Note: the PDK is modified. The flow below ran on IHP SG13G2 with a modified .lib file, in which the cells' delays, pin capacitances and power were randomly rescaled. The results are therefore not those of the original IHP SG13G2. The other PDK files (.lef, .gds, wire RC) are unchanged.

### src/rtl/regfile_wb_queue.sv
// In-order write-back queue feeding the register file write port, with youngest-first read forwarding.
// Latency: push at edge N retires at edge N+1 at the earliest; in_ready drops only when all DEPTH entries hold pending writes.
module regfile_wb_queue #(
    parameter int DEPTH = 4,
    parameter int AW    = 2
) (
    input  logic          clk,
    input  logic          reset,
    input  logic          in_valid,
    output logic          in_ready,
    input  logic [4:0]    in_wr,
    input  logic [31:0]   in_wd,
    input  logic          drain_en,
    output logic          RegWrite,
    output logic [4:0]    WR,
    output logic [31:0]   WD,
    input  logic [4:0]    RR1,
    input  logic [4:0]    RR2,
    output logic          fwd1_hit,
    output logic [31:0]   fwd1_data,
    output logic          fwd2_hit,
    output logic [31:0]   fwd2_data,
    output logic [AW:0]   count,
    output logic          empty
);

    typedef struct packed {
        logic [4:0]  wr;
        logic [31:0] wd;
    } entry_t;

    localparam logic [AW:0] DEPTH_C = (AW+1)'(DEPTH);

    entry_t           mem_q [DEPTH];
    entry_t           mem_d [DEPTH];
    logic [DEPTH-1:0] valid_q, valid_d;
    logic [AW-1:0]    head_q, head_d;
    logic [AW-1:0]    tail_q, tail_d;
    logic [AW:0]      count_q, count_d;
    logic             push, pop;
    logic [AW-1:0]    fwd_idx;

    always_comb begin
        empty    = (count_q == '0);
        count    = count_q;
        in_ready = (count_q != DEPTH_C);
        pop      = !empty && drain_en;
        RegWrite = pop;
        WR       = empty ? 5'd0  : mem_q[head_q].wr;
        WD       = empty ? 32'd0 : mem_q[head_q].wd;
        // Writes to $0 are accepted but never occupy an entry.
        push     = in_valid && in_ready && (in_wr != 5'd0);
    end

    always_comb begin
        mem_d   = mem_q;
        valid_d = valid_q;
        head_d  = head_q;
        tail_d  = tail_q;
        if (pop) begin
            valid_d[head_q] = 1'b0;
            head_d          = head_q + AW'(1);
        end
        if (push) begin
            mem_d[tail_q].wr = in_wr;
            mem_d[tail_q].wd = in_wd;
            valid_d[tail_q]  = 1'b1;
            tail_d           = tail_q + AW'(1);
        end
        count_d = count_q + (AW+1)'(push) - (AW+1)'(pop);
    end

    // Scan oldest to youngest so the last match left standing is the youngest.
    always_comb begin
        fwd1_hit  = 1'b0;
        fwd1_data = 32'd0;
        fwd2_hit  = 1'b0;
        fwd2_data = 32'd0;
        fwd_idx   = '0;
        for (int i = 0; i < DEPTH; i++) begin
            fwd_idx = head_q + AW'(i);
            if (valid_q[fwd_idx] && (RR1 != 5'd0) && (mem_q[fwd_idx].wr == RR1)) begin
                fwd1_hit  = 1'b1;
                fwd1_data = mem_q[fwd_idx].wd;
            end
            if (valid_q[fwd_idx] && (RR2 != 5'd0) && (mem_q[fwd_idx].wr == RR2)) begin
                fwd2_hit  = 1'b1;
                fwd2_data = mem_q[fwd_idx].wd;
            end
        end
    end

    always_ff @(posedge clk) begin
        if (reset) begin
            mem_q   <= '{default: '0};
            valid_q <= '0;
            head_q  <= '0;
            tail_q  <= '0;
            count_q <= '0;
        end else begin
            mem_q   <= mem_d;
            valid_q <= valid_d;
            head_q  <= head_d;
            tail_q  <= tail_d;
            count_q <= count_d;
        end
    end

endmodule

### config.mk
export PLATFORM = ihp-sg13g2
export DESIGN_NAME = regfile_wb_queue
export DESIGN_NICKNAME = d
export VERILOG_FILES = /design/src/rtl/regfile_wb_queue.sv
export SDC_FILE = /design/constraint.sdc
export NUM_CORES = 1
export LEC_CHECK = 0
export BUFFER_PORTS_ARGS = -buffer_cell sg13g2_buf_1
export CAP_MARGIN = 5
export CORE_UTILIZATION = 60
export DETAILED_ROUTE_END_ITERATION = 10
export LIB_FILES = /design/modified/sg13g2_stdcell_typ_1p20V_25C.lib
export PLACE_DENSITY = 0.82
export SETUP_SLACK_MARGIN = 0.05
export SYNTH_ARGS = -nofsm -noshare
export SYNTH_HDL_FRONTEND = slang
export SYNTH_SLANG_ARGS = --single-unit
### constraint.sdc
create_clock -name clk -period 2.3 [get_ports clk]
set_input_delay 0 -clock clk [delete_from_list [all_inputs] [get_ports clk]]
set_output_delay 0 -clock clk [all_outputs]
set_load 0.03 [all_outputs]
### ihp-sg13g2_excerpts/config.mk
# Excerpt of ihp-sg13g2/config.mk
# The design's config.mk overrides what is set with ?=.
export DONT_USE_CELLS += \
sg13g2_lgcp_1 \
sg13g2_sighold \
sg13g2_slgcp_1 \
sg13g2_dfrbp_2
export MIN_ROUTING_LAYER    ?= Metal2
export MAX_ROUTING_LAYER    ?= Metal5
### ihp-sg13g2_excerpts/tech.lef
# Excerpt of ihp-sg13g2/lef/sg13g2_tech.lef
LAYER Metal2
  TYPE ROUTING ;
  DIRECTION VERTICAL ;
  PITCH 0.48 ;
  WIDTH 0.20 ;
END Metal2
LAYER Metal3
  TYPE ROUTING ;
  DIRECTION HORIZONTAL ;
  PITCH 0.42 ;
  WIDTH 0.20 ;
END Metal3
LAYER Metal4
  TYPE ROUTING ;
  DIRECTION VERTICAL ;
  PITCH 0.48 ;
  WIDTH 0.20 ;
END Metal4
LAYER Metal5
  TYPE ROUTING ;
  DIRECTION HORIZONTAL ;
  PITCH 0.42 ;
  WIDTH 0.20 ;
END Metal5
# Excerpt of ihp-sg13g2/lef/sg13g2_stdcell.lef
SITE CoreSite
  CLASS CORE ;
  SIZE 0.48 BY 3.78 ;
END CoreSite
### ihp-sg13g2_excerpts/setRC.tcl
# Excerpt of ihp-sg13g2/setRC.tcl
# kohm/um and pF/um, for estimates until the routed wires are extracted.
set_layer_rc -layer Metal2 -resistance 2.53519E-03 -capacitance 1.69121E-04
set_layer_rc -layer Metal3 -resistance 1.54329E-03 -capacitance 1.82832E-04
set_layer_rc -layer Metal4 -resistance 6.31424E-04 -capacitance 1.66454E-04
set_layer_rc -layer Metal5 -resistance 6.84051E-04 -capacitance 8.57431E-05
set_wire_rc -signal -resistance 2.07259E-03 -capacitance 1.73072E-04
set_wire_rc -clock -resistance 2.48603E-03 -capacitance 1.44812E-04
### ihp-sg13g2_excerpts/modified/cells.lib
/* modified .lib (not the original values) */
/* An excerpt, not the whole library; the values are the modified ones that the flow read. Cells:
   for some kinds of gate, the type with the most total area after synthesis (run 1). It also covers
   part of the worst setup path after synthesis (run 1). Some of that path's arcs have their delay
   table, with only the index points near the path's slews and loads. Where several tables fit an
   arc's edges, the slowest sets its delay; tables that set no delay on this path are left out. The
   other tables are samples, cut to their first index points. Everything else is left out. */
/* /design/modified/sg13g2_stdcell_typ_1p20V_25C.lib (modified) */
library (sg13g2_stdcell_typ_1p20V_25C) {
  delay_model : table_lookup;
  capacitive_load_unit (1,pf);
  leakage_power_unit : "1pW";
  time_unit : "1ns";
  voltage_unit : "1V";
  input_threshold_pct_fall : 50;
  input_threshold_pct_rise : 50;
  nom_voltage : 1.2;
  output_threshold_pct_fall : 50;
  output_threshold_pct_rise : 50;
  slew_lower_threshold_pct_fall : 20;
  slew_lower_threshold_pct_rise : 20;
  slew_upper_threshold_pct_fall : 80;
  slew_upper_threshold_pct_rise : 80;
  power_lut_template (POWER_7x7ds1) {
    variable_1 : input_transition_time;
    variable_2 : total_output_net_capacitance;
  }
  lu_table_template (TIMING_DELAY_7x7ds1) {
    variable_1 : input_net_transition;
    variable_2 : total_output_net_capacitance;
  }
  power_lut_template (passive_POWER_7x1ds1) {
    variable_1 : input_transition_time;
  }
  cell (sg13g2_a21oi_1) {
    area : 9.072;
    cell_leakage_power : 84.713;
    pin (Y) {
      direction : "output";
      function : "!((A1*A2)+B1)";
    }
    pin (A1) {
      direction : "input";
      capacitance : 0.00301392;
      rise_capacitance : 0.00298592;
      fall_capacitance : 0.00304192;
    }
    pin (A2) {
      direction : "input";
      capacitance : 0.00304949;
      rise_capacitance : 0.00309582;
      fall_capacitance : 0.00300316;
    }
    pin (B1) {
      direction : "input";
      capacitance : 0.00287829;
      rise_capacitance : 0.0029488;
      fall_capacitance : 0.00280779;
    }
  }
  cell (sg13g2_a221oi_1) {
    area : 14.5152;
    pin (Y) {
      direction : "output";
      function : "!((A1*A2)+(B1*B2)+C1)";
      timing () {
        related_pin : "A2";
        timing_sense : negative_unate;
        timing_type : combinational;
        when : "(A1 * B1 * !B2 * !C1)";
        cell_rise (TIMING_DELAY_7x7ds1) {
          index_1 ("0.0186, 0.0966, 0.174");
          index_2 ("0.001, 0.0234, 0.039");
          values ( \
            "0.14709, 0.394666, 0.564831", \
            "0.184621, 0.433756, 0.604178", \
            "0.210118, 0.462795, 0.633489" \
          );
        }
      }
    }
    pin (A1) {
      direction : "input";
      capacitance : 0.00296655;
      rise_capacitance : 0.00294125;
      fall_capacitance : 0.00299185;
    }
    pin (A2) {
      direction : "input";
      capacitance : 0.00300247;
      rise_capacitance : 0.00305076;
      fall_capacitance : 0.00295419;
    }
    pin (B1) {
      direction : "input";
      capacitance : 0.00292453;
      rise_capacitance : 0.00291621;
      fall_capacitance : 0.00293285;
    }
    pin (B2) {
      direction : "input";
      capacitance : 0.00302059;
      rise_capacitance : 0.00308525;
      fall_capacitance : 0.00295594;
    }
    pin (C1) {
      direction : "input";
      capacitance : 0.0028559;
      rise_capacitance : 0.00293337;
      fall_capacitance : 0.00277843;
    }
  }
  cell (sg13g2_and2_1) {
    area : 9.072;
    cell_leakage_power : 174.765;
    pin (X) {
      direction : "output";
      function : "(A*B)";
      timing () {
        related_pin : "A";
        timing_sense : positive_unate;
        timing_type : combinational;
        cell_rise (TIMING_DELAY_7x7ds1) {
          index_1 ("0.0186, 0.0966");
          index_2 ("0.001, 0.0234");
          values ( \
            "0.0755791, 0.153993", \
            "0.112275, 0.191799" \
          );
        }
      }
    }
    pin (A) {
      direction : "input";
      capacitance : 0.00292394;
      rise_capacitance : 0.00292603;
      fall_capacitance : 0.00292185;
    }
    pin (B) {
      direction : "input";
      capacitance : 0.00291654;
      rise_capacitance : 0.00297792;
      fall_capacitance : 0.00285515;
    }
  }
  cell (sg13g2_buf_1) {
    area : 7.2576;
    cell_leakage_power : 157.753;
    pin (X) {
      direction : "output";
      function : "A";
    }
    pin (A) {
      direction : "input";
      capacitance : 0.00291977;
      rise_capacitance : 0.00295762;
      fall_capacitance : 0.00288192;
    }
  }
  cell (sg13g2_buf_8) {
    area : 23.5872;
    pin (X) {
      direction : "output";
      function : "A";
      timing () {
        related_pin : "A";
        timing_sense : positive_unate;
        timing_type : combinational;
        cell_rise (TIMING_DELAY_7x7ds1) {
          index_1 ("0.0186, 0.0966, 0.174, 0.3294, 0.6408");
          index_2 ("0.001, 0.1872, 0.312");
          values ( \
            "0.0726315, 0.167324, 0.224351", \
            "0.121782, 0.218004, 0.274837", \
            "0.153759, 0.252533, 0.309244", \
            "0.199997, 0.304573, 0.360825", \
            "0.263749, 0.380748, 0.436086" \
          );
        }
      }
    }
    pin (A) {
      direction : "input";
      capacitance : 0.0110499;
      rise_capacitance : 0.0112344;
      fall_capacitance : 0.0108653;
    }
  }
  cell (sg13g2_dfrbpq_1) {
    area : 48.9888;
    cell_leakage_power : 796.405;
    pin (Q) {
      direction : "output";
      function : "IQ";
      timing () {
        related_pin : "CLK";
        timing_sense : non_unate;
        timing_type : rising_edge;
        cell_rise (TIMING_DELAY_7x7ds1) {
          index_1 ("0.0186, 0.0966");
          index_2 ("0.001, 0.0234, 0.039");
          values ( \
            "0.184448, 0.261436, 0.312549", \
            "0.228782, 0.306448, 0.357698" \
          );
        }
      }
    }
    pin (CLK) {
      direction : "input";
      capacitance : 0.00318513;
      rise_capacitance : 0.00341475;
      fall_capacitance : 0.00291724;
      internal_power () {
        rise_power (passive_POWER_7x1ds1) {
          index_1 ("0.0186, 0.0966, 0.174");
          values ( \
            "0.0125934, 0.012153, 0.0121831" \
          );
        }
      }
    }
    pin (D) {
      direction : "input";
      capacitance : 0.00163256;
      rise_capacitance : 0.00162096;
      fall_capacitance : 0.00164418;
    }
    pin (RESET_B) {
      direction : "input";
      capacitance : 0.00584966;
      rise_capacitance : 0.00586108;
      fall_capacitance : 0.00584014;
    }
    ff (IQ,IQN) {
      clear : "RESET_B'";
      clocked_on : "CLK";
      next_state : "D";
    }
  }
  cell (sg13g2_inv_1) {
    area : 5.4432;
    cell_leakage_power : 47.2524;
    pin (Y) {
      direction : "output";
      function : "!(A)";
      timing () {
        related_pin : "A";
        timing_sense : negative_unate;
        timing_type : combinational;
        cell_rise (TIMING_DELAY_7x7ds1) {
          index_1 ("0.0186, 0.0966");
          index_2 ("0.001, 0.0234, 0.039");
          values ( \
            "0.0193308, 0.0798031, 0.120449", \
            "0.0374434, 0.119736, 0.162001" \
          );
        }
      }
    }
    pin (A) {
      direction : "input";
      capacitance : 0.00321154;
      rise_capacitance : 0.0032695;
      fall_capacitance : 0.0031536;
    }
  }
  cell (sg13g2_mux2_1) {
    area : 18.144;
    cell_leakage_power : 179.827;
    pin (X) {
      direction : "output";
      function : "(!S*A0)+(S*A1)";
      timing () {
        related_pin : "A1";
        timing_sense : positive_unate;
        timing_type : combinational;
        cell_fall (TIMING_DELAY_7x7ds1) {
          index_1 ("0.0186, 0.0966");
          index_2 ("0.001, 0.0234");
          values ( \
            "0.0960236, 0.17005", \
            "0.127388, 0.202393" \
          );
        }
      }
      internal_power () {
        related_pin : "S";
        rise_power (POWER_7x7ds1) {
          index_1 ("0.0186, 0.0966");
          index_2 ("0.001, 0.0234, 0.039");
          values ( \
            "0.00962138, 0.0100248, 0.010054", \
            "0.00952456, 0.00990753, 0.00996944" \
          );
        }
      }
    }
    pin (A0) {
      direction : "input";
      capacitance : 0.00339227;
      rise_capacitance : 0.00344407;
      fall_capacitance : 0.00334046;
    }
    pin (A1) {
      direction : "input";
      capacitance : 0.00351922;
      rise_capacitance : 0.00357082;
      fall_capacitance : 0.00346763;
    }
    pin (S) {
      direction : "input";
      capacitance : 0.00616138;
      rise_capacitance : 0.00621784;
      fall_capacitance : 0.00610492;
    }
  }
  cell (sg13g2_nand2_1) {
    area : 7.2576;
    cell_leakage_power : 125.931;
    pin (Y) {
      direction : "output";
      function : "!(A*B)";
      internal_power () {
        related_pin : "B";
        rise_power (POWER_7x7ds1) {
          index_1 ("0.0186, 0.0966, 0.174");
          index_2 ("0.001, 0.0234");
          values ( \
            "0.00257032, 0.00276473", \
            "0.00236931, 0.00258536", \
            "0.0025226, 0.0025041" \
          );
        }
      }
    }
    pin (A) {
      direction : "input";
      capacitance : 0.00415574;
      rise_capacitance : 0.0042158;
      fall_capacitance : 0.00409568;
    }
    pin (B) {
      direction : "input";
      capacitance : 0.00428849;
      rise_capacitance : 0.00445828;
      fall_capacitance : 0.00411869;
    }
  }
  cell (sg13g2_nand3_1) {
    area : 9.072;
    pin (Y) {
      direction : "output";
      function : "!(A*B*C)";
      timing () {
        related_pin : "A";
        timing_sense : negative_unate;
        timing_type : combinational;
        cell_fall (TIMING_DELAY_7x7ds1) {
          index_1 ("0.0186, 0.0966");
          index_2 ("0.001, 0.0234, 0.039");
          values ( \
            "0.0404152, 0.165824, 0.251442", \
            "0.063867, 0.199715, 0.28582" \
          );
        }
      }
    }
    pin (A) {
      direction : "input";
      capacitance : 0.00414687;
      rise_capacitance : 0.00419867;
      fall_capacitance : 0.00409507;
    }
    pin (B) {
      direction : "input";
      capacitance : 0.00433367;
      rise_capacitance : 0.00448547;
      fall_capacitance : 0.00418186;
    }
    pin (C) {
      direction : "input";
      capacitance : 0.00429;
      rise_capacitance : 0.00446436;
      fall_capacitance : 0.00411565;
    }
  }
  cell (sg13g2_nor2_1) {
    area : 7.2576;
    cell_leakage_power : 130.19;
    pin (Y) {
      direction : "output";
      function : "!(A+B)";
    }
    pin (A) {
      direction : "input";
      capacitance : 0.00440899;
      rise_capacitance : 0.00436766;
      fall_capacitance : 0.00445031;
    }
    pin (B) {
      direction : "input";
      capacitance : 0.00423264;
      rise_capacitance : 0.00433952;
      fall_capacitance : 0.00412574;
    }
  }
  cell (sg13g2_nor4_2) {
    area : 21.7728;
    pin (Y) {
      direction : "output";
      function : "!(A+B+C+D)";
      timing () {
        related_pin : "A";
        timing_sense : negative_unate;
        timing_type : combinational;
        cell_rise (TIMING_DELAY_7x7ds1) {
          index_1 ("0.0186, 0.0966");
          index_2 ("0.001, 0.0468");
          values ( \
            "0.110092, 0.382253", \
            "0.135293, 0.407999" \
          );
        }
      }
    }
    pin (A) {
      direction : "input";
      capacitance : 0.00835038;
      rise_capacitance : 0.00825391;
      fall_capacitance : 0.00844683;
    }
    pin (B) {
      direction : "input";
      capacitance : 0.00828988;
      rise_capacitance : 0.00826472;
      fall_capacitance : 0.00831503;
    }
    pin (C) {
      direction : "input";
      capacitance : 0.00822449;
      rise_capacitance : 0.00826522;
      fall_capacitance : 0.00818376;
    }
    pin (D) {
      direction : "input";
      capacitance : 0.00802426;
      rise_capacitance : 0.00829209;
      fall_capacitance : 0.00775643;
    }
  }
  cell (sg13g2_o21ai_1) {
    area : 9.072;
    cell_leakage_power : 107.644;
    pin (Y) {
      direction : "output";
      function : "!((A1+A2)*B1)";
      timing () {
        related_pin : "A1";
        timing_sense : negative_unate;
        timing_type : combinational;
        cell_rise (TIMING_DELAY_7x7ds1) {
          index_1 ("0.0186, 0.0966, 0.174");
          index_2 ("0.001, 0.0234");
          values ( \
            "0.0681783, 0.2281", \
            "0.0972553, 0.261153", \
            "0.116162, 0.28944" \
          );
        }
      }
    }
    pin (A1) {
      direction : "input";
      capacitance : 0.00421444;
      rise_capacitance : 0.00433023;
      fall_capacitance : 0.00409865;
    }
    pin (A2) {
      direction : "input";
      capacitance : 0.00417575;
      rise_capacitance : 0.00440942;
      fall_capacitance : 0.00394207;
    }
    pin (B1) {
      direction : "input";
      capacitance : 0.00401204;
      rise_capacitance : 0.00412453;
      fall_capacitance : 0.00389955;
    }
  }
  cell (sg13g2_or2_1) {
    area : 9.072;
    cell_leakage_power : 172.343;
    pin (X) {
      direction : "output";
      function : "(A+B)";
      timing () {
        related_pin : "A";
        timing_sense : positive_unate;
        timing_type : combinational;
        cell_rise (TIMING_DELAY_7x7ds1) {
          index_1 ("0.0186, 0.0966");
          index_2 ("0.001, 0.0234");
          values ( \
            "0.0512937, 0.11133", \
            "0.0851127, 0.145625" \
          );
        }
      }
    }
    pin (A) {
      direction : "input";
      capacitance : 0.00264156;
      rise_capacitance : 0.00263145;
      fall_capacitance : 0.00265166;
    }
    pin (B) {
      direction : "input";
      capacitance : 0.00245792;
      rise_capacitance : 0.00251339;
      fall_capacitance : 0.00240244;
    }
  }
  cell (sg13g2_tiehi) {
    area : 7.2576;
    cell_leakage_power : 89.4218;
    pin (L_HI) {
      direction : "output";
      function : "1";
    }
  }
  cell (sg13g2_xor2_1) {
    area : 14.5152;
    cell_leakage_power : 256.896;
    pin (X) {
      direction : "output";
      function : "(A^B)";
      timing () {
        related_pin : "B";
        timing_sense : positive_unate;
        timing_type : combinational;
        when : "!A";
        cell_fall (TIMING_DELAY_7x7ds1) {
          index_1 ("0.0186, 0.0966");
          index_2 ("0.001, 0.0234");
          values ( \
            "0.0793452, 0.139038", \
            "0.109934, 0.171043" \
          );
        }
      }
    }
    pin (A) {
      direction : "input";
      capacitance : 0.00672197;
      rise_capacitance : 0.00680197;
      fall_capacitance : 0.00664195;
    }
    pin (B) {
      direction : "input";
      capacitance : 0.00600866;
      rise_capacitance : 0.00610362;
      fall_capacitance : 0.00591371;
    }
  }
}
(results with the modified .lib)
== Use of the excerpt's cells after synthesis (run 1) ==
Cells by type
  dfrbpq_1: count 159, area of all instances 7789.2 µm²
  mux2_1: count 198, area of all instances 3592.5 µm²
  nand2_1: count 311, area of all instances 2257.1 µm²
  a21oi_1: count 220, area of all instances 1995.8 µm²
  nor2_1: count 173, area of all instances 1255.6 µm²
  a221oi_1: count 65, area of all instances 943.5 µm²
  buf_1: count 83, area of all instances 602.4 µm²
  and2_1: count 64, area of all instances 580.6 µm²
  buf_8: count 15, area of all instances 353.8 µm²
  nand3_1: count 36, area of all instances 326.6 µm²
  xor2_1: count 22, area of all instances 319.3 µm²
  inv_1: count 40, area of all instances 217.7 µm²
  o21ai_1: count 12, area of all instances 108.9 µm²
  or2_1: count 6, area of all instances 54.4 µm²
  nor4_2: count 2, area of all instances 43.5 µm²
  tiehi: count 1, area of all instances 7.3 µm²
  types not in the excerpt (20): count 305, area of all instances 4082.4 µm²
  all cells: count 1712, area of all instances 24530.7 µm²

== Worst setup path after synthesis (run 1), arc by arc ==
OpenSTA, ideal clock, no wires.
Launch
  path kind: reg-to-output
  launch clock arrival: 0.0000 ns
Arcs
  dfrbpq_1: pins CLK to Q, transitions rise to rise, slew at the input 0.0000 ns, load 0.0112 pF, arc delay 0.2090 ns, output arrival 0.2090 ns
  buf_8: pins A to X, transitions rise to rise, slew at the input 0.0666 ns, load 0.0762 pF, arc delay 0.1415 ns, output arrival 0.3505 ns
  buf_16: pins A to X, transitions rise to rise, slew at the input 0.0680 ns, load 0.0909 pF, arc delay 0.1272 ns, output arrival 0.4777 ns
  mux4_1: pins S0 to X, transitions rise to fall, slew at the input 0.0497 ns, load 0.0151 pF, arc delay 0.2589 ns, output arrival 0.7366 ns
  xor2_1: pins B to X, transitions fall to fall, slew at the input 0.0747 ns, load 0.0084 pF, arc delay 0.1215 ns, output arrival 0.8581 ns
  nor4_2: pins A to Y, transitions fall to rise, slew at the input 0.0763 ns, load 0.0453 pF, arc delay 0.3922 ns, output arrival 1.2503 ns
  buf_8: pins A to X, transitions rise to rise, slew at the input 0.4280 ns, load 0.0420 pF, arc delay 0.2441 ns, output arrival 1.4944 ns
  nand3_1: pins A to Y, transitions rise to fall, slew at the input 0.0662 ns, load 0.0035 pF, arc delay 0.0692 ns, output arrival 1.5636 ns
  mux2_1: pins A1 to X, transitions fall to fall, slew at the input 0.0565 ns, load 0.0030 pF, arc delay 0.1178 ns, output arrival 1.6814 ns
  a221oi_1: pins A2 to Y, transitions fall to rise, slew at the input 0.0356 ns, load 0.0300 pF, arc delay 0.4752 ns, output arrival 2.1566 ns
At the end point
  arrival time: 2.1566 ns
  required time: 2.3000 ns
  slack: 0.1434 ns

(results with the modified .lib)
==> impl_results.md, run 1 <==
* GR Util Metal3 at 0.2205
* Setup slack after layout at -0.6639 ns
* Metal3 wire length at 28120 um
* Critical path's largest stage delay at 0.29 ns
* Crit start category: flip-flop
* LEAKAGE at 1145 nW
* Post-synth top flop: dfrbpq_1
* Post-synthesis xor/xnor area fraction at 0.02426
* P_int at 8.186 mW
* Setup TNS at -38.67 ns
* Clock share of power at 0.403
* Fin. Hold Viols at 0
* Critical-path cell list: buf_8 > buf_16 > mux4_1 > buf_1 > xnor2_1 > nand4_1 > buf_4 > or2_2 > buf_8 > buf_2 > a21oi_2 > a221oi_1 > buf_2
* DR WL Metal4 at 11360 um
* Tap cells at 0
* Final net count at 2307
* Area share of and/or/nand/nor cells after synthesis at 0.2273
* Fmax at 337.4 MHz
* Top cell type's share of synthesized area at 0.3175
* Core area at 40390 um2
* Final worst-path cycle share at 1.289
* Layout Utilization at 0.7906
* Worst-case hold slack at 0.1134 ns
* IO Port Bufs at 159
* Clock tree from TritonCTS: built
* Sink Count at 159
* Maximum clock path buffer count at 3
* CP Data Arrival Time at 2.96 ns
* Comb pwr share at 0.159
* First-pass GRT wire length at 105200 um
* RSZ-0062 raised after global routing: true
* HP Class: in -> reg
* Pin count of the biggest net entering global routing at 17
* Sw Share at 0.2024
* Crit Path Class: reg -> out
* Synthesized area at 24530 um2
* Worst-skew pair later-pin latency at 0.57 ns
* Mean Syn Cell Area at 14.33 um2
* Worst Max-Slew Pin Slew at 0.3705 ns
* Headroom to the max-slew limit at 0.8522
* Post-synthesis compound-gate area fraction at 0.1573
* Synth area leaders: dfrbpq_1 32%, mux2_1 15%, nand2_1 9.2%
* Initial antenna violation count at 0
* CTS Buf Count at 49
* Post-route cell area at 31930 um2
* Status: complete, but fails checks
* DIE WIDTH at 237.2 um
* Syn Inst Count at 1712
* Die height at 237.2 um
* Placed inst area at 27960 um2
* Synth area leader: dfrbpq_1
* Crit path max fanout at 8
* Avg WL per Cell at 33.30 um
* Area Growth Syn to Fin at 30.16%
* Remaining DRCs at 0
* Main combinational cell family by area after synthesis: simple AND/OR/NAND/NOR gates
* Congestion Overflow GR at 0
* Layer with the highest usage: Metal2
* Net Switching at 2.078 mW
* Routed wire length at 75090 um
* Ys Warns at 1
* Share of layout cells above drive strength 1 at 0.1570
* Die ar. at 56260 um2
* Slowest-stage cell, CP: dfrbpq_2
* # H-tree levels at 5
* Sequential share of the synthesized area at 0.3175
* Post-synthesis mux area share at 0.1822
* Antenna-violating nets left at 0
* Via count at 15560
* Power Dens Cells at 321.5 nW/um2
* 1st-pass router iterations at 5
* Layout fillers at 1498
* Rows at 53
* GRT Total Usage at 0.1606
* WL Metal2 at 35380 um
* Clk slew on worst S/H paths at 0.04 ns
* Nature of the critical path endpoint: primary output
* Routability cong. at 0.5225
* Failing checks: fanout limit, setup timing
* Metal4 usage at 0.03114
* Peak supply drop at 5.911 mV
* Slew Limit Fails at 0
* Grt Metal2 use at 0.4140
* Boundary Pins at 160
* Synth cell types at 36
* Starting DRT DRC Count at 1993
* Number of synthesized register bits at 159
* DR vias/cell at 6.898
* Root Buffer: buf_8
* WHS Path Cells at 7
* # setup viols final at 68
* Max-fanout violation count at 1
* Post-DP HPWL at 50420 um
* R2R cell count at 8
* N_diodes at 0
* Sequential power share at 0.438
* Initial Utilization at 0.6074
* Worst Path Required at 2.30 ns
* Tmin final at 2.964 ns
* Max_cap viols at 0
* Vias in the first global route at 14560
* Fin Clk Skew at 0.009969 ns
-- area by class of cell --
class,instances,area (um2),area share
Sequential cell,159,7793,0.2441
Clock buffer,50,1513,0.04739
Tie cell,159,1154,0.03614
Multi-Input combinational cell,1322,14730,0.4612
Inverter,41,234.1,0.007330
Timing Repair Buffer,524,6508,0.2038
-- synth_stat cells, types with 2 or more instances --
cell and instances:
a221oi_1 65, nor4_2 2, and3_1 3, a21oi_1 220, o21ai_1 12, and4_1 6, nand2_1 311, inv_1 40
nand4_1 7, mux4_1 23, xnor2_1 19, nor2_1 173, buf_2 66, mux2_1 198, nand2b_1 5, a21o_1 63
xor2_1 22, dfrbpq_1 159, or2_1 6, buf_8 15, nor4_1 7, buf_16 3, and2_1 64, nand3_1 36
nor3_1 62, buf_1 83, nor2b_1 12, buf_4 22
-- cell usage in the layout, fill, tap and decap left out, drive strengths merged, types with 23 or more instances in the layout --
cell type / instances
nor3: 62
mux4: 23
nand2: 311
dfrbpq: 159
dlygate4sd3: 39
and2: 64
a21oi: 220
nand3: 36
nor2: 174
tiehi: 159
buf: 535
mux2: 198
a21o: 63
a221oi: 65
inv: 41
-- repair_timing --
item / in CTS / in global routing
hold endpoints to repair: 152 / 0
hold buffers: 39 / 0
setup endpoints to repair: 98 / 112
resized for setup: 163 / 109
setup buffers: 20 / 8
pin swaps: 61 / 41
-- worst max-delay path: cells and delay by family, from the launching register on --
kind / cells / cell delay [ns]
simple gates: 2 / 0.34
mux: 1 / 0.26
flops: 1 / 0.29
compound gates: 2 / 0.28
xor+xnor: 1 / 0.13
buf+inv: 7 / 1.09
-- metrics by stage --
stage	worst slack [ns]	instances	power, mW
after global placement	-0.06660	2136	5.807
after floorplan	0.1434	1870	5.478
after detailed placement	-0.5288	2138	5.850
final	-0.6639	2255	10.27
after global routing	-0.7924	2255	10.47
after CTS	-0.5822	2247	10.04
-- cell families after synthesis --
kind of cell	Yosys count
simple gates	699
compound gates	361
buf+inv	230
mux	221
flops	159
xor+xnor	41
other cells	1
-- final timing paths --
path,to,slack [ns],startpoint
worst max-delay path,fwd2_data[8],-0.66,head_q[1]
worst min-delay path,tail_q[1],0.11,in_valid
worst max register to register,mem_q[68],0.09,count[0]
worst min register to register,mem_q[134],0.37,mem_q[134]
-- sequential cells by signal, indices dropped and copies added (netlist names) --
signal	flops
count	3
head_q	2
mem_q	148
tail_q	2
valid_q	4
-- per-layer routing --
layer | share of wire | up-vias
Metal1 | - | 6983
Metal4 | 0.15 | 44
Metal3 | 0.37 | 1379
Metal5 | 0.0031 | -
Metal2 | 0.47 | 7149
-- power by group through the flow --
stage | Combinational [mW] | Clock [mW] | Sequential, mW
CTS | 1.48 | 4.08 | 4.49
floorplan | 0.977 | 0 | 4.50
finish | 1.63 | 4.14 | 4.50
global route | 1.71 | 4.26 | 4.50
global placement | 1.28 | 0 | 4.52
detailed placement | 1.32 | 0 | 4.53
Power figures use the tool's default switching activity.
==> run 2, diff against run 1 <==
--- a/config.mk
+++ b/config.mk
@@ -5,12 +5,13 @@
 export SDC_FILE = /design/constraint.sdc
 export NUM_CORES = 1
 export LEC_CHECK = 0
+export ABC_AREA = 1
 export BUFFER_PORTS_ARGS = -buffer_cell sg13g2_buf_1
 export CAP_MARGIN = 5
 export CORE_UTILIZATION = 60
 export DETAILED_ROUTE_END_ITERATION = 10
 export LIB_FILES = /design/modified/sg13g2_stdcell_typ_1p20V_25C.lib
-export PLACE_DENSITY = 0.82
+export PLACE_DENSITY = 0.81
 export SETUP_SLACK_MARGIN = 0.05
 export SYNTH_ARGS = -nofsm -noshare
 export SYNTH_HDL_FRONTEND = slang
(results with the modified .lib)
==> impl_results.md, run 2 <==
* Status: complete, but fails checks
* Failing checks: fanout limit, setup timing
* Peak supply drop at 10.98 mV
* Setup TNS at -23.98 ns
* Die height at 249.1 um
* Remaining DRCs at 0
* Number of synthesized register bits at 159
* Slew Limit Fails at 0
* Initial Utilization at 0.6081
* Top cell type's share of synthesized area at 0.2833
* Synth area leader: dfrbpq_1
* Placed inst area at 29990 um2
* Final net count at 3098
* Sequential share of the synthesized area at 0.2833
* Die ar. at 62040 um2
* 1st-pass router iterations at 5
* Max-fanout violation count at 1
* Tmin final at 2.722 ns
* Total power at 13.94 mW
* Post-route cell area at 35020 um2
* N_diodes at 0
* CP bufs+invs at 6
* Max reg flops at 148
* CTS Buf Count at 49
* HP Class: in -> reg
* Via count at 17600
* Worst-case hold slack at 0.2183 ns
* Inst Count DP at 2927
* Net Switching at 4.218 mW
* Most frequent cells in the layout: 636 x nand2_1, 387 x o21ai_1, 385 x inv_1, 207 x buf_1, 203 x nand2_2
* Fmax at 367.3 MHz
* Vias in the first global route at 16360
* Area Growth Syn to Fin at 27.35%
* Worst Path Required at 2.30 ns
* # H-tree levels at 5
* Syn Inst Count at 2492
* Synth cell count leaders: 711 x nand2_1, 402 x inv_1, 387 x o21ai_1
* Sink Count at 159
* Crit path max fanout at 6
* Max_cap viols at 0
* Sequential power share at 0.351
* Initial antenna violation count at 0
* Power Dens Cells at 398.1 nW/um2
* Worst Max-Slew Pin Slew at 0.2903 ns
* Largest reg by FF count: mem_q
* Tap cells at 0
* Routed wire length at 69540 um
* Synthesized area at 27500 um2
* Metal4 usage at 0.008277
* Critical-path cell list: xnor2_1 > buf_8 > buf_8 > nand2_2 > nand2_2 > nand2_2 > nand2_2 > nand2_2 > nor2_2 > buf_8 > buf_8 > nand3_1 > nand2_1 > inv_1 > nand2_1 > nand2_1 > nand2_2 > buf_8
* Synth cell types at 29
* # setup viols final at 75
* Most common cell after layout, fill and taps aside: nand2_1
* Root Buffer: buf_8
* RSZ-0062 raised after global routing: true
* Layer with the highest usage: Metal2
* P_int at 9.720 mW
* Setup slack after layout at -0.4224 ns
* Maximum clock path buffer count at 3
* Critical path's top delay family: buffers and inverters
* Count leader, synth: nand2_1
* CP Data Arrival Time at 2.72 ns
* Synth area leaders: dfrbpq_1 28%, nand2_1 19%, o21ai_1 13%
* GRT Total Usage at 0.1427
* Fin Clk Skew at 0.004950 ns
* Critical path's largest stage delay at 0.30 ns
* DR vias/cell at 5.779
* IO Port Bufs at 159
* LEAKAGE at 1371 nW
* Slowest-stage cell, CP: dfrbpq_2
* Routability cong. at 0.5245
* Crit start category: flip-flop
* Worst-skew pair later-pin latency at 0.56 ns
* Ys Warns at 1
* Mean Syn Cell Area at 11.03 um2
* Antenna-violating nets left at 0
* DIE WIDTH at 249.1 um
* Comb pwr share at 0.355
* Rows at 56
* Pin count of the biggest net entering global routing at 17
* Final worst-path cycle share at 1.184
* R2R setup slack at 0.33 ns
* Non-Filler Instances at 3046
* Clock share of power at 0.294
* Headroom to the max-slew limit at 0.8842
* Starting DRT DRC Count at 1518
* Grt Metal2 use at 0.3641
* Congestion Overflow GR at 0
* Clk slew on worst S/H paths at 0.04 ns
* GR Util Metal3 at 0.2143
* Core area at 45210 um2
* Nature of the critical path endpoint: primary output
* Clock tree from TritonCTS: built
* Cell mode on critical path: nand2_2
* First-pass GRT wire length at 106100 um
* Fin. Hold Viols at 0
* Boundary Pins at 160
* Share of layout cells above drive strength 1 at 0.1875
* Crit Path Class: reg -> out
* Sw Share at 0.3026
* Post-DP HPWL at 52400 um
* Post-synth top flop: dfrbpq_1
* Avg WL per Cell at 22.83 um
[run 2: worst paths after layout]
path,start,end,depth (start not counted)
setup reg to reg,count[1],mem_q[17],12
setup / recovery,head_q[0],fwd1_data[31],18
hold / removal,in_wr[2],mem_q[34],4
hold reg to reg,mem_q[25],mem_q[25],2
[run 2: cell type report]
cell class	count	area, um2
multi-input cells	1739	15090
fillers	1974	10200
flip-flops and latches	159	7793
repair buffers	530	7160
inverters	409	2310
clock buffers	50	1513
tie cells	159	1154
[run 2: logic make-up (layout without fill, tap and decap cells)]
| group | after synthesis | in the layout | synth area share |
|---|---|---|---|
| flip-flops | 159 | 159 | 0.2833 |
| AO/OA/AOI/OAI | 544 | 544 | 0.1800 |
| XOR/XNOR | 36 | 36 | 0.01900 |
| buffers and inverters | 593 | 989 | 0.1782 |
| multiplexers | 1 | 1 | 0.0006598 |
| other | 1 | 159 | 0.0002639 |
| AND/OR/NAND/NOR | 1158 | 1158 | 0.3386 |
[run 2: worst min-delay path, stage by stage]
cell and delay (ns):
dlygate4sd3_1 0.47, buf_1 0.14, inv_1 0.06, a21oi_1 0.07
[run 2: power groups by stage]
stage	clock network (mW)	logic [mW]	registers, mW
3_5_place_dp	0	4.08	4.93
5_1_grt	4.24	5.30	4.91
2_1_floorplan	0	3.12	4.91
6_report	4.10	4.94	4.89
4_1_cts	4.11	4.61	4.89
3_3_place_gp	0	3.98	4.92
[run 2: layer usage]
| metal | up-vias | routed length, um | part of all wire |
|---|---|---|---|
| Metal1 | 8790 | - | - |
| Metal2 | 7833 | 34800 | 0.50 |
| Metal3 | 971 | 28700 | 0.41 |
| Metal4 | 10 | 5972 | 0.086 |
| Metal5 | - | 71 | 0.0010 |
[run 2: metrics by stage]
stage | worst slack [ns] | utilization
final | -0.4224 | 0.7745
after CTS | -0.3902 | 0.7594
after detailed placement | -0.1031 | 0.6633
after floorplan | 0.4783 | -
after global routing | -0.5891 | 0.7745
after global placement | -0.01966 | 0.6633
[run 2: repair_timing]
action                                  4_1_cts  5_1_grt
setup buffers                                12       16
gates cloned                                  0        0
pin swaps                                    17       24
hold buffers                                 41        0
gates resized for setup                     364      101
endpoints found under the setup margin       96      102
endpoints found under the hold margin       159        0
==> run 3, diff against run 2 <==
--- a/config.mk
+++ b/config.mk
@@ -13,6 +13,7 @@
 export LIB_FILES = /design/modified/sg13g2_stdcell_typ_1p20V_25C.lib
 export PLACE_DENSITY = 0.81
 export SETUP_SLACK_MARGIN = 0.05
+export SKIP_CTS_REPAIR_TIMING = 1
 export SYNTH_ARGS = -nofsm -noshare
 export SYNTH_HDL_FRONTEND = slang
 export SYNTH_SLANG_ARGS = --single-unit
(results with the modified .lib)
==> impl_results.md, run 3 (synthesized netlist as in run 2, its figures left out) <==
* N_diodes at 0
* Status: complete, but fails checks
* Fin Clk Skew at 0.008800 ns
* Post-route cell area at 35090 um2
* Crit path max fanout at 7
* CTS Buf Count at 49
* Max-fanout violation count at 1
* Via count at 17800
* DIE WIDTH at 249.1 um
* Layout fillers at 1953
* Peak supply drop at 14.64 mV
* Boundary Pins at 160
* Layout Utilization at 0.7761
* Setup slack after layout at -0.4400 ns
* Congestion Overflow GR at 0
* GRT Total Usage at 0.1339
* Worst Max-Slew Pin Slew at 0.4277 ns
* Max_cap viols at 0
* IO Port Bufs at 159
* Die ar. at 62040 um2
* Die height at 249.1 um
* GR Util Metal3 at 0.2059
* Slew Limit Fails at 0
* Failing checks: fanout limit, setup timing
* DR vias/cell at 5.826
* LEAKAGE at 1366 nW
* Grt Metal2 use at 0.3390
* First-pass GRT wire length at 99730 um
* Vias in the first global route at 15730
* Non-Filler Instances at 3055
* Worst-skew pair later-pin latency at 0.57 ns
* Max reg flops at 148
* Post-place setup slack at -0.1031 ns
* Sink Count at 159
* Headroom to the max-slew limit at 0.8294
* Clk slew on worst S/H paths at 0.04 ns
* Nature of the critical path endpoint: primary output
* Final worst-path cycle share at 1.191
* Avg WL per Cell at 23.00 um
* Layer with the highest usage: Metal2
* Placed inst area at 29990 um2
* Core area at 45210 um2
* Maximum clock path buffer count at 3
* 1st-pass router iterations at 5
* Most common cell after layout, fill and taps aside: nand2_1
* Pin count of the biggest net entering global routing at 17
* CP Data Arrival Time at 2.74 ns
* Fin. Hold Viols at 0
* Clock tree from TritonCTS: built
* Worst Path Required at 2.30 ns
* HP Class: in -> reg
* RSZ-0062 raised after global routing: true
* Initial antenna violation count at 0
* Root Buffer: buf_8
* Fmax at 365.0 MHz
* Final net count at 3107
* Tmin final at 2.740 ns
* # setup viols final at 71
* Initial Utilization at 0.6081
* Power Dens Cells at 396.6 nW/um2
* Tap cells at 0
* Rows at 56
* Routability cong. at 0.5245
* Antenna-violating nets left at 0
* Remaining DRCs at 0
* Inst Count DP at 2927
* Setup TNS at -24.77 ns
* Routed wire length at 70280 um
* Metal4 usage at 0.003577
* Post-DP HPWL at 52400 um
* Crit start category: flip-flop
* Most frequent cells in the layout: 620 x nand2_1, 387 x o21ai_1, 361 x inv_1, 220 x buf_1, 219 x nand2_2
* Share of layout cells above drive strength 1 at 0.1990
* Crit Path Class: reg -> out
* Starting DRT DRC Count at 1435
* Area Growth Syn to Fin at 27.61%
* Largest reg by FF count: mem_q
* # H-tree levels at 5
run 3: path summary, 6_finish.rpt:
path / slack (ns) / start / cells after the start / endpoint
worst max register to register: 0.22 / count[1] / 10 / mem_q[56]
worst min register to register: 0.37 / mem_q[25] / 2 / mem_q[25]
worst min-delay path: 0.21 / in_wr[2] / 4 / mem_q[34]
worst max-delay path: -0.44 / head_q[0] / 17 / fwd1_data[29]
run 3: through the flow:
stage / hold WS, ns / power [mW]
final: 0.2078 / 13.92
after detailed placement: 0.2960 / 9.015
after CTS: -0.3021 / 13.10
after global routing: 0.1984 / 14.42
after floorplan: 0.1296 / 8.027
after global placement: 0.2967 / 8.900
run 3: critical path, cell delays in order, from the launching register on:
cell	delay (ns)
dfrbpq_2	0.30
xnor2_1	0.26
buf_8	0.20
buf_8	0.11
nand2_2	0.06
nand2_2	0.06
nand2_2	0.06
nand2_2	0.04
nand2_2	0.06
nor2_2	0.21
nand2_2	0.14
buf_8	0.16
buf_1	0.11
nand3_1	0.07
nand2_2	0.07
nand2_2	0.04
nand2_2	0.08
buf_8	0.14
run 3: where the power goes:
group | total (mW) | switching [mW] | internal, mW
Sequential | 4.89 | 0.151 | 4.74
Combinational | 4.91 | 2.97 | 1.94
Clock | 4.11 | 1.11 | 3.00
run 3: cell type report:
class / instances / area, um2 / area share
tie: 159 / 1154 / 0.03289
clock buffer: 50 / 1513 / 0.04312
inverter: 409 / 2370 / 0.06753
sequential: 159 / 7793 / 0.2221
timing repair buffer: 539 / 7114 / 0.2027
multi-input combinational: 1739 / 15150 / 0.4316
run 3: per-layer routing:
| metal | routed length (um) | share of wire |
|---|---|---|
| Metal2 | 34920 | 0.50 |
| Metal3 | 28880 | 0.41 |
| Metal4 | 6450 | 0.092 |
| Metal5 | 31 | 0.00044 |
